<file path="src/rtl/yonga_can_tx_engine_if.sv">
// CAN TX engine bundle: sys-ctrl, packetizer, bit timing, bus.
// YONGA_CAN_TEC_EN adds o_tec / o_err_passive.
interface yonga_can_tx_engine_if #(
  parameter int RW = 2
);
  logic          i_config_enable;
  logic          i_sys_ctrl_sts_send;
  logic          i_pulse_gen_synced;
  logic          i_drive_pulse;
  logic          i_sample_pulse;
  logic          i_message_bit;
  logic          i_packetizer_message_bit;
  logic          i_packetizer_rdy;
  logic          i_ack_slot;
  logic          o_packetizer_en;
  logic          o_pulse_gen_en;
  logic          o_message_bit;
  logic [2:0]    o_sts_code;
  logic          o_sts_valid;
  logic [RW-1:0] o_retry_cnt;
`ifdef YONGA_CAN_TEC_EN
  logic [8:0]    o_tec;
  logic          o_err_passive;
`endif

  modport slave (
    input  i_config_enable,
    input  i_sys_ctrl_sts_send,
    input  i_pulse_gen_synced,
    input  i_drive_pulse,
    input  i_sample_pulse,
    input  i_message_bit,
    input  i_packetizer_message_bit,
    input  i_packetizer_rdy,
    input  i_ack_slot,
    output o_packetizer_en,
    output o_pulse_gen_en,
    output o_message_bit,
    output o_sts_code,
    output o_sts_valid,
    output o_retry_cnt
`ifdef YONGA_CAN_TEC_EN
    , output o_tec
    , output o_err_passive
`endif
  );

  modport master (
    output i_config_enable,
    output i_sys_ctrl_sts_send,
    output i_pulse_gen_synced,
    output i_drive_pulse,
    output i_sample_pulse,
    output i_message_bit,
    output i_packetizer_message_bit,
    output i_packetizer_rdy,
    output i_ack_slot,
    input  o_packetizer_en,
    input  o_pulse_gen_en,
    input  o_message_bit,
    input  o_sts_code,
    input  o_sts_valid,
    input  o_retry_cnt
`ifdef YONGA_CAN_TEC_EN
    , input o_tec
    , input o_err_passive
`endif
  );
endinterface

</file>
<file path="src/rtl/yonga_can_tx_engine.sv">
// CAN TX sequencer: idle detect, bit drive/check, arbitration, error frames, retries.
// Define YONGA_CAN_TEC_EN for the transmit error counter and bus-off state.
module yonga_can_tx_engine #(
  parameter int IDLE_BITS      = 11,
  parameter int IFS_BITS       = 3,
  parameter int MAX_RETRIES    = 3,
  parameter int ERR_FLAG_BITS  = 6,
  parameter int ERR_DELIM_BITS = 8,
  parameter int CNT_W          = 6
) (
  input logic i_controller_clk,
  input logic i_controller_rst_n,
  yonga_can_tx_engine_if.slave bus
);
  localparam int RW =
    (MAX_RETRIES < 1) ? 1 : $clog2(MAX_RETRIES + 1);

  typedef enum logic [3:0] {
    S_IDLE,
    S_SYNC,
    S_WAIT,
    S_ARM,
    S_DRIVE,
    S_SAMPLE,
    S_FLAG,
    S_DELIM,
    S_IFS
`ifdef YONGA_CAN_TEC_EN
    , S_BUS_OFF
`endif
  } state_t;

  state_t         state, state_n;
  logic [CNT_W-1:0] ones, ones_n;
  logic [CNT_W-1:0] bcnt, bcnt_n;
  logic [CNT_W-1:0] ecnt, ecnt_n;
  logic           tx, tx_n;
  logic           ide, ide_n;
  logic           ok, ok_n;
  logic [RW-1:0]  retry, retry_n;
  logic [2:0]     code, code_n;
  logic           vld, vld_n;
  logic           msg, msg_n;
  logic           pkt, pkt_n;
  logic           pg, pg_n;
  logic           err_hit, fail, fail_ifs;
  logic           abort;
  logic [RW:0]    retry_inc;
  logic [CNT_W-1:0] arb;

  logic cfg, send, drv, smp, rx, pbit;
  assign cfg  = bus.i_config_enable;
  assign send = bus.i_sys_ctrl_sts_send;
  assign drv  = bus.i_drive_pulse;
  assign smp  = bus.i_sample_pulse;
  assign rx   = bus.i_message_bit;
  assign pbit = bus.i_packetizer_message_bit;

  assign retry_inc = {1'b0, retry} + (RW+1)'(1);
  assign arb = ide ? CNT_W'(33) : CNT_W'(13);

`ifdef YONGA_CAN_TEC_EN
  logic [8:0] tec, tec_n;
  logic [9:0] tec_add;
  logic       cfg_q;
  assign tec_add = {1'b0, tec} + 10'd8;
  assign abort = cfg && state != S_IDLE
              && state != S_BUS_OFF;
`else
  assign abort = cfg && state != S_IDLE;
`endif

  // next-state, counters and outputs
  always_comb begin
    state_n  = state;
    ones_n   = ones;
    bcnt_n   = bcnt;
    ecnt_n   = ecnt;
    tx_n     = tx;
    ide_n    = ide;
    ok_n     = ok;
    retry_n  = retry;
    code_n   = code;
    vld_n    = 1'b0;
    msg_n    = msg;
    pkt_n    = pkt;
    pg_n     = pg;
    err_hit  = 1'b0;
    fail     = 1'b0;
    fail_ifs = 1'b0;
`ifdef YONGA_CAN_TEC_EN
    tec_n    = tec;
`endif
    if (abort) begin
      state_n = S_IDLE;
      pkt_n   = 1'b0;
      pg_n    = 1'b0;
      msg_n   = 1'b1;
    end else begin
      unique case (state)
        S_IDLE: begin
          if (!cfg && send) begin
            state_n = S_SYNC;
            pg_n    = 1'b1;
            retry_n = '0;
          end
        end
        S_SYNC: begin
          if (bus.i_pulse_gen_synced) begin
            state_n = S_WAIT;
            ones_n  = '0;
          end
        end
        S_WAIT: begin
          if (smp) begin
            if (!rx) begin
              ones_n = '0;
            end else if (ones == CNT_W'(IDLE_BITS - 1)) begin
              state_n = S_ARM;
              ones_n  = '0;
              bcnt_n  = '0;
              ide_n   = 1'b0;
              pkt_n   = 1'b1;
            end else begin
              ones_n = ones + 1'b1;
            end
          end
        end
        S_ARM, S_DRIVE: begin
          if (drv) begin
            msg_n   = pbit;
            tx_n    = pbit;
            state_n = S_SAMPLE;
            if (bcnt == CNT_W'(13)) ide_n = pbit;
          end
        end
        S_SAMPLE: begin
          if (smp) begin
            if (bcnt != '1) bcnt_n = bcnt + 1'b1;
            if (bus.i_ack_slot) begin
              if (!rx) begin
                state_n = S_DRIVE;
              end else begin
                code_n  = 3'd1;
                vld_n   = 1'b1;
                err_hit = 1'b1;
              end
            end else if (rx == tx) begin
              if (bus.i_packetizer_rdy) begin
                state_n = S_IFS;
                ok_n    = 1'b1;
                ecnt_n  = '0;
                pkt_n   = 1'b0;
              end else begin
                state_n = S_DRIVE;
              end
            end else if (tx && bcnt < arb) begin
              code_n = 3'd2;
              vld_n  = 1'b1;
              pkt_n  = 1'b0;
              msg_n  = 1'b1;
              fail   = 1'b1;
            end else begin
              code_n  = 3'd4;
              vld_n   = 1'b1;
              err_hit = 1'b1;
            end
          end
        end
        S_FLAG: begin
          if (drv) begin
            msg_n = 1'b0;
            if (ecnt == CNT_W'(ERR_FLAG_BITS - 1)) begin
              state_n = S_DELIM;
              ecnt_n  = '0;
            end else begin
              ecnt_n = ecnt + 1'b1;
            end
          end
        end
        S_DELIM: begin
          if (drv) begin
            msg_n = 1'b1;
            if (ecnt == CNT_W'(ERR_DELIM_BITS - 1)) begin
              state_n = S_IFS;
              ecnt_n  = '0;
              ok_n    = 1'b0;
            end else begin
              ecnt_n = ecnt + 1'b1;
            end
          end
        end
        S_IFS: begin
          if (drv) begin
            msg_n = 1'b1;
            if (ecnt == CNT_W'(IFS_BITS - 1)) begin
              ecnt_n = '0;
              if (ok) begin
                code_n  = 3'd3;
                vld_n   = 1'b1;
                state_n = S_IDLE;
                pg_n    = 1'b0;
`ifdef YONGA_CAN_TEC_EN
                if (tec != '0) tec_n = tec - 9'd1;
`endif
              end else begin
                fail     = 1'b1;
                fail_ifs = 1'b1;
              end
            end else begin
              ecnt_n = ecnt + 1'b1;
            end
          end
        end
`ifdef YONGA_CAN_TEC_EN
        S_BUS_OFF: begin
          if (cfg && !cfg_q) begin
            state_n = S_IDLE;
            tec_n   = '0;
          end
        end
`endif
        default: state_n = S_IDLE;
      endcase

      if (err_hit) begin
        state_n = S_FLAG;
        ecnt_n  = '0;
        pkt_n   = 1'b0;
        ok_n    = 1'b0;
`ifdef YONGA_CAN_TEC_EN
        tec_n = tec_add[9] ? 9'h1FF : tec_add[8:0];
        if (tec_n[8]) begin
          code_n  = 3'd6;
          state_n = S_BUS_OFF;
          msg_n   = 1'b1;
          pg_n    = 1'b0;
        end
`endif
      end

      if (fail) begin
        if (retry_inc > (RW+1)'(MAX_RETRIES)) begin
          code_n  = 3'd5;
          vld_n   = 1'b1;
          state_n = S_IDLE;
          pg_n    = 1'b0;
          pkt_n   = 1'b0;
        end else begin
          retry_n = retry_inc[RW-1:0];
          state_n = S_WAIT;
          ones_n  = fail_ifs ? CNT_W'(IFS_BITS) : '0;
        end
      end
    end
  end

  // state and datapath registers
  always_ff @(posedge i_controller_clk or negedge i_controller_rst_n) begin
    if (!i_controller_rst_n) begin
      state <= S_IDLE;
      ones  <= '0;
      bcnt  <= '0;
      ecnt  <= '0;
      tx    <= 1'b1;
      ide   <= 1'b0;
      ok    <= 1'b0;
      retry <= '0;
      code  <= '0;
      vld   <= 1'b0;
      msg   <= 1'b1;
      pkt   <= 1'b0;
      pg    <= 1'b0;
`ifdef YONGA_CAN_TEC_EN
      tec   <= '0;
      cfg_q <= 1'b0;
`endif
    end else begin
      state <= state_n;
      ones  <= ones_n;
      bcnt  <= bcnt_n;
      ecnt  <= ecnt_n;
      tx    <= tx_n;
      ide   <= ide_n;
      ok    <= ok_n;
      retry <= retry_n;
      code  <= code_n;
      vld   <= vld_n;
      msg   <= msg_n;
      pkt   <= pkt_n;
      pg    <= pg_n;
`ifdef YONGA_CAN_TEC_EN
      tec   <= tec_n;
      cfg_q <= cfg;
`endif
    end
  end

  assign bus.o_packetizer_en = pkt;
  assign bus.o_pulse_gen_en  = pg;
  assign bus.o_message_bit   = msg;
  assign bus.o_sts_code      = code;
  assign bus.o_sts_valid     = vld;
  assign bus.o_retry_cnt     = retry;
`ifdef YONGA_CAN_TEC_EN
  assign bus.o_tec           = tec;
  assign bus.o_err_passive   = tec >= 9'd128;
`endif
endmodule
</file>
<file path="src/flat_wrapper.sv">
// flat-port wrapper written by rule: the top's interface ports become plain ports
module yonga_can_tx_engine_flat 
#(
  parameter int IDLE_BITS      = 11,
  parameter int IFS_BITS       = 3,
  parameter int MAX_RETRIES    = 3,
  parameter int ERR_FLAG_BITS  = 6,
  parameter int ERR_DELIM_BITS = 8,
  parameter int CNT_W          = 6
)
  (i_controller_clk, i_controller_rst_n, bus_i_config_enable, bus_i_sys_ctrl_sts_send, bus_i_pulse_gen_synced, bus_i_drive_pulse, bus_i_sample_pulse, bus_i_message_bit, bus_i_packetizer_message_bit, bus_i_packetizer_rdy, bus_i_ack_slot, bus_o_packetizer_en, bus_o_pulse_gen_en, bus_o_message_bit, bus_o_sts_code, bus_o_sts_valid, bus_o_retry_cnt);
  yonga_can_tx_engine_if bus_i ();
  input logic i_controller_clk;
  input logic i_controller_rst_n;
  input wire logic [$bits(bus_i.i_config_enable)-1:0] bus_i_config_enable;
  input wire logic [$bits(bus_i.i_sys_ctrl_sts_send)-1:0] bus_i_sys_ctrl_sts_send;
  input wire logic [$bits(bus_i.i_pulse_gen_synced)-1:0] bus_i_pulse_gen_synced;
  input wire logic [$bits(bus_i.i_drive_pulse)-1:0] bus_i_drive_pulse;
  input wire logic [$bits(bus_i.i_sample_pulse)-1:0] bus_i_sample_pulse;
  input wire logic [$bits(bus_i.i_message_bit)-1:0] bus_i_message_bit;
  input wire logic [$bits(bus_i.i_packetizer_message_bit)-1:0] bus_i_packetizer_message_bit;
  input wire logic [$bits(bus_i.i_packetizer_rdy)-1:0] bus_i_packetizer_rdy;
  input wire logic [$bits(bus_i.i_ack_slot)-1:0] bus_i_ack_slot;
  output wire logic [$bits(bus_i.o_packetizer_en)-1:0] bus_o_packetizer_en;
  output wire logic [$bits(bus_i.o_pulse_gen_en)-1:0] bus_o_pulse_gen_en;
  output wire logic [$bits(bus_i.o_message_bit)-1:0] bus_o_message_bit;
  output wire logic [$bits(bus_i.o_sts_code)-1:0] bus_o_sts_code;
  output wire logic [$bits(bus_i.o_sts_valid)-1:0] bus_o_sts_valid;
  output wire logic [$bits(bus_i.o_retry_cnt)-1:0] bus_o_retry_cnt;
  assign bus_i.i_config_enable = bus_i_config_enable;
  assign bus_i.i_sys_ctrl_sts_send = bus_i_sys_ctrl_sts_send;
  assign bus_i.i_pulse_gen_synced = bus_i_pulse_gen_synced;
  assign bus_i.i_drive_pulse = bus_i_drive_pulse;
  assign bus_i.i_sample_pulse = bus_i_sample_pulse;
  assign bus_i.i_message_bit = bus_i_message_bit;
  assign bus_i.i_packetizer_message_bit = bus_i_packetizer_message_bit;
  assign bus_i.i_packetizer_rdy = bus_i_packetizer_rdy;
  assign bus_i.i_ack_slot = bus_i_ack_slot;
  assign bus_o_packetizer_en = bus_i.o_packetizer_en;
  assign bus_o_pulse_gen_en = bus_i.o_pulse_gen_en;
  assign bus_o_message_bit = bus_i.o_message_bit;
  assign bus_o_sts_code = bus_i.o_sts_code;
  assign bus_o_sts_valid = bus_i.o_sts_valid;
  assign bus_o_retry_cnt = bus_i.o_retry_cnt;
  yonga_can_tx_engine #(.IDLE_BITS(IDLE_BITS), .IFS_BITS(IFS_BITS), .MAX_RETRIES(MAX_RETRIES), .ERR_FLAG_BITS(ERR_FLAG_BITS), .ERR_DELIM_BITS(ERR_DELIM_BITS), .CNT_W(CNT_W)) u_core (.i_controller_clk(i_controller_clk), .i_controller_rst_n(i_controller_rst_n), .bus(bus_i));
endmodule
</file>
<file path="config.mk">
export PLATFORM = ihp-sg13g2
export DESIGN_NAME = yonga_can_tx_engine_flat
export DESIGN_NICKNAME = d
export VERILOG_FILES = /design/src/rtl/yonga_can_tx_engine_if.sv /design/src/rtl/yonga_can_tx_engine.sv /design/src/flat_wrapper.sv
export SDC_FILE = /design/constraint.sdc
export NUM_CORES = 1
export LEC_CHECK = 0
export BUFFER_PORTS_ARGS = -buffer_cell sg13g2_buf_4
export CAP_MARGIN = 0
export CELL_PAD_IN_SITES_DETAIL_PLACEMENT = 0
export CELL_PAD_IN_SITES_GLOBAL_PLACEMENT = 2
export CORE_MARGIN = 20
export CORE_UTILIZATION = 39
export DETAILED_ROUTE_END_ITERATION = 6
export PLACE_DENSITY_LB_ADDON = 0.1
export RECOVER_POWER = 25
export SLEW_MARGIN = 20
export SYNTH_ARGS = -nofsm -noshare
export SYNTH_HDL_FRONTEND = slang
export SYNTH_SLANG_ARGS = --single-unit
export TNS_END_PERCENT = 20
</file>
<file path="constraint.sdc">
create_clock -name i_controller_clk -period 4.4 [get_ports i_controller_clk]
set_clock_uncertainty 0.05 [all_clocks]
set_input_delay 1.1 -clock i_controller_clk [delete_from_list [all_inputs] [get_ports i_controller_clk]]
set_output_delay 1.1 -clock i_controller_clk [all_outputs]
set_load 0.03 [all_outputs]
</file>
==> results.py <==
metrics = {
    "global_route": {
        "antenna_found_initial": 0,
        "use_metal3_pct": 10.77,
        "grt_util_metal4_pct": 0,
        "grt_pass1_vias": 2518,
        "busiest_layer": "Metal2",
        "grt_pass1_wl_mm": 15.75,
        "grt_start_max_net_pins": 9,
        "overflow": 0,
        "metal2_usage_pct": 15.54,
        "grt_usage_pct": 6.437,
    },
    "critical_path": {
        "cp_slowest_cell": "a221oi_1",
        "cpPeakStageDelay_ns": 0.29,
        "cp_max_fo": 8,
        "crit_buf_inv": 2,
        "crit_family": "compound AO/OA/AOI/OAI gates",
        "rrSetupSlack_ns": 2.58,
        "crit_cells": 8,
        "r2r_start": "u_core.state[0]$_DFFE_PN0P_",
        "reg2regPathDepth": 8,
        "worstSetupEndpointType": "register",
        "crit_type": "in -> reg",
        "worst_path_most_repeated_cell": "o21ai_1",
        "cp.required_ns": 4.45,
        "r2r_end": "u_core.bcnt[4]$_DFFE_PN0P_",
        "crit_chain": "buf_4 > nand2_2 > nor4_1 > o21ai_1 > a221oi_1 > buf_1 > nand3_1 > o21ai_1",
        "cp-start-kind": "primary input",
        "arrival_ns": 2.39,
    },
    "die": {
        "core_um2": 10970,
        "die_h_um": 147.8,
        "pin_count": 20,
        "num_rows": 27,
        "tapCellCount": 0,
        "start_util_pct": 41.34,
        "die_w_um": 147.8,
        "die_area_um2": 21860,
    },
    "detailed_routing": {
        "via_per_inst": 6.687,
        "dr.pass1.iters": 4,
        "via_count": 2481,
        "wl_per_cell_um": 26.51,
        "wl_mm": 9.835,
        "ant_nets": 0,
        "drc_errors": 0,
        "drt_iter0_markers": 168,
    },
    "clock_tree": {
        "cts_tree": "done",
        "clk_pin_slew_ns": 0.04,
        "cts_buffer_depth": 2,
        "clock_sinks": 34,
        "numCtsBuffers": 9,
        "cts_setup_buffers": 0,
        "cts_hold_buf": 0,
        "htree_levels": 3,
        "cts-resized-gates": 0,
        "cts-root-buf": "buf_4",
        "clk_latency_ns": 0.23,
    },
    "run": {
        "max_cap_violations": 0,
    },
    "sta": {
        "setup_violations": 0,
        "min_period_ns": 2.339,
        "final-hold-violation-count": 0,
        "whs_ns": 0.2392,
        "worst_slew_pin_slew_ns": 0.3618,
        "tns_ns": 0,
        "rsz0062_at_grt": "false",
        "maxSlewViolCount": 0,
        "slew_headroom_pct": 85.57,
        "timing.fmax_ghz": 0.4276,
        "fanout_violations": 0,
        "timing.final.crit_share_pct": 53.15,
    },
    "power": {
        "power_frac_comb_pct": 37.5,
        "leakage_nw": 392.9,
        "p_clk_share_pct": 13.4,
        "powerDensity_nw_per_um2": 245.3,
        "power.switching_mw": 0.4165,
        "internal-power_mw": 0.7966,
        "seqPwrFrac_pct": 49.2,
        "swShare_pct": 34.32,
        "ir_worst_vdd_v": 0.001603,
    },
    "logic_synthesis": {
        "syn-num-nets": 341,
        "ys_seq_area_share_pct": 36.72,
        "synth-seq-cells": 34,
        "synth_cell_types": 35,
        "synth_area_um2": 4536,
        "syn_inst": 330,
        "synthFlopType": "dfrbpq_1",
        "synth.avg_cell_area_um2": 13.75,
        "yosysWarnings": 1,
    },
    "finish": {
        "final_cell_mix": "o21ai_1, dfrbpq_1, inv_1",
        "final_common_cell": "o21ai_1",
        "nNetsFinal": 378,
        "diodes": 0,
        "area_growth_pct": 9.040,
        "drive_above_1_share_pct": 12.13,
    },
    "hold_path": {
        "min_from": "u_core.bus.o_sts_code[0]$_DFFE_PN0N_",
        "holdPathStages": 2,
        "min_path_type": "reg -> reg",
        "min_to": "u_core.bus.o_sts_code[0]$_DFFE_PN0N_",
    },
    "placed_design": {
        "place.port_buffers": 19,
        "place_congestion": 0.4732,
        "post-dp-hpwl_mm": 7.788,
    },
    "outcome": {
        "status": "finished, final reports clean",
    },
}
-- stage by stage --
stage	utilization, %	setup slack (ns)	power, mW	instance area (µm²)	instances
6_report	45.07	2.061	1.213	4946	371
5_1_grt	45.07	1.946	1.288	4946	371
4_1_cts	45.14	2.085	1.216	4953	371
2_1_floorplan	-	2.200	0.9358	4536	330
3_3_place_gp	43.65	1.876	1.058	4790	356
3_5_place_dp	43.65	1.847	1.052	4790	356
-- routing by layer --
metal / wire (µm) / part of all wire (%) / vias up
Metal1: - / - / 1277
Metal2: 4838 / 49 / 1150
Metal3: 4727 / 48 / 54
Metal4: 268 / 2.7 / 0
Metal5: 0 / 0 / -
-- kinds of logic after synthesis --
| logic type | after synthesis | synth area share (%) |
|---|---|---|
| xor+xnor | 2 | 0.6401 |
| simple gates | 164 | 34.68 |
| flops | 34 | 36.72 |
| compound gates | 92 | 20.23 |
| buf+inv | 34 | 6.081 |
| mux | 4 | 1.640 |
-- synth_stat cells (3+ instances only) --
| library cell | count | area, µm² |
|---|---|---|
| o21ai_1 | 39 | 353.8 |
| dfrbpq_1 | 34 | 1666 |
| a21oi_1 | 26 | 235.9 |
| nand2_1 | 25 | 181.4 |
| inv_1 | 24 | 130.6 |
| nor2_1 | 23 | 166.9 |
| nand3_1 | 20 | 181.4 |
| nand2b_1 | 16 | 145.2 |
| nor3_1 | 14 | 127.0 |
| a22oi_1 | 12 | 130.2 |
| a21o_1 | 11 | 139.7 |
| or2_1 | 11 | 99.79 |
| and2_1 | 8 | 72.58 |
| nor4_1 | 8 | 87.09 |
| nor2b_1 | 7 | 63.50 |
| nand4_1 | 6 | 65.32 |
| nor3_2 | 5 | 81.65 |
| a221oi_1 | 4 | 58.06 |
| buf_4 | 4 | 58.06 |
| nor4_2 | 4 | 87.09 |
| and4_1 | 3 | 43.55 |
| buf_2 | 3 | 27.22 |
| mux2_1 | 3 | 54.43 |
| nand2_2 | 3 | 32.66 |
| or3_1 | 3 | 38.10 |
-- cell type report --
cell class,count,area (µm²)
multi-input cells,262,2595
clock inverters,6,32.66
repair buffers,36,391.9
fillers,693,6027
inverters,24,130.6
clock buffers,9,130.6
flip-flops and latches,34,1666
-- worst register-to-register path, stage by stage, from the launching register on --
cell	delay [ns]
dfrbpq_1	0.23
buf_1	0.15
nand2b_1	0.23
nor2_2	0.23
nand2_1	0.09
a221oi_1	0.34
buf_1	0.20
nand3_1	0.10
o21ai_1	0.09
-- sequential cells by signal, indices dropped and copies added, names as in the netlist --
register,count
u_core.bcnt,6
u_core.bus.o_message_bit,1
u_core.bus.o_packetizer_en,1
u_core.bus.o_pulse_gen_en,1
u_core.bus.o_retry_cnt,2
u_core.bus.o_sts_code,3
u_core.bus.o_sts_valid,1
u_core.ecnt,6
u_core.ide,1
u_core.ok,1
u_core.ones,6
u_core.state,4
u_core.tx,1
-- power by group through the flow --
| stage | combinational [mW] | clock (mW) | sequential, mW |
|---|---|---|---|
| CTS | 0.451 | 0.168 | 0.597 |
| global placement | 0.457 | 0 | 0.601 |
| global route | 0.502 | 0.182 | 0.604 |
| detailed placement | 0.449 | 0 | 0.603 |
| finish | 0.455 | 0.162 | 0.597 |
| floorplan | 0.337 | 0 | 0.599 |
-- worst max-delay path by stage --
stage / from / endpoint / slack [ns]
after global routing: bus_i_sample_pulse / u_core.bcnt[4]$_DFFE_PN0P_ / 1.95
after detailed placement: bus_i_sample_pulse / u_core.bcnt[4]$_DFFE_PN0P_ / 1.85
final: bus_i_sample_pulse / u_core.bcnt[4]$_DFFE_PN0P_ / 2.06
after global placement: bus_i_sample_pulse / u_core.bcnt[4]$_DFFE_PN0P_ / 1.88
after floorplan: bus_i_ack_slot / u_core.ecnt[0]$_DFFE_PN0P_ / 2.20
after CTS: bus_i_sample_pulse / u_core.bcnt[4]$_DFFE_PN0P_ / 2.09
No activity file was read; power rests on OpenSTA's default activity.
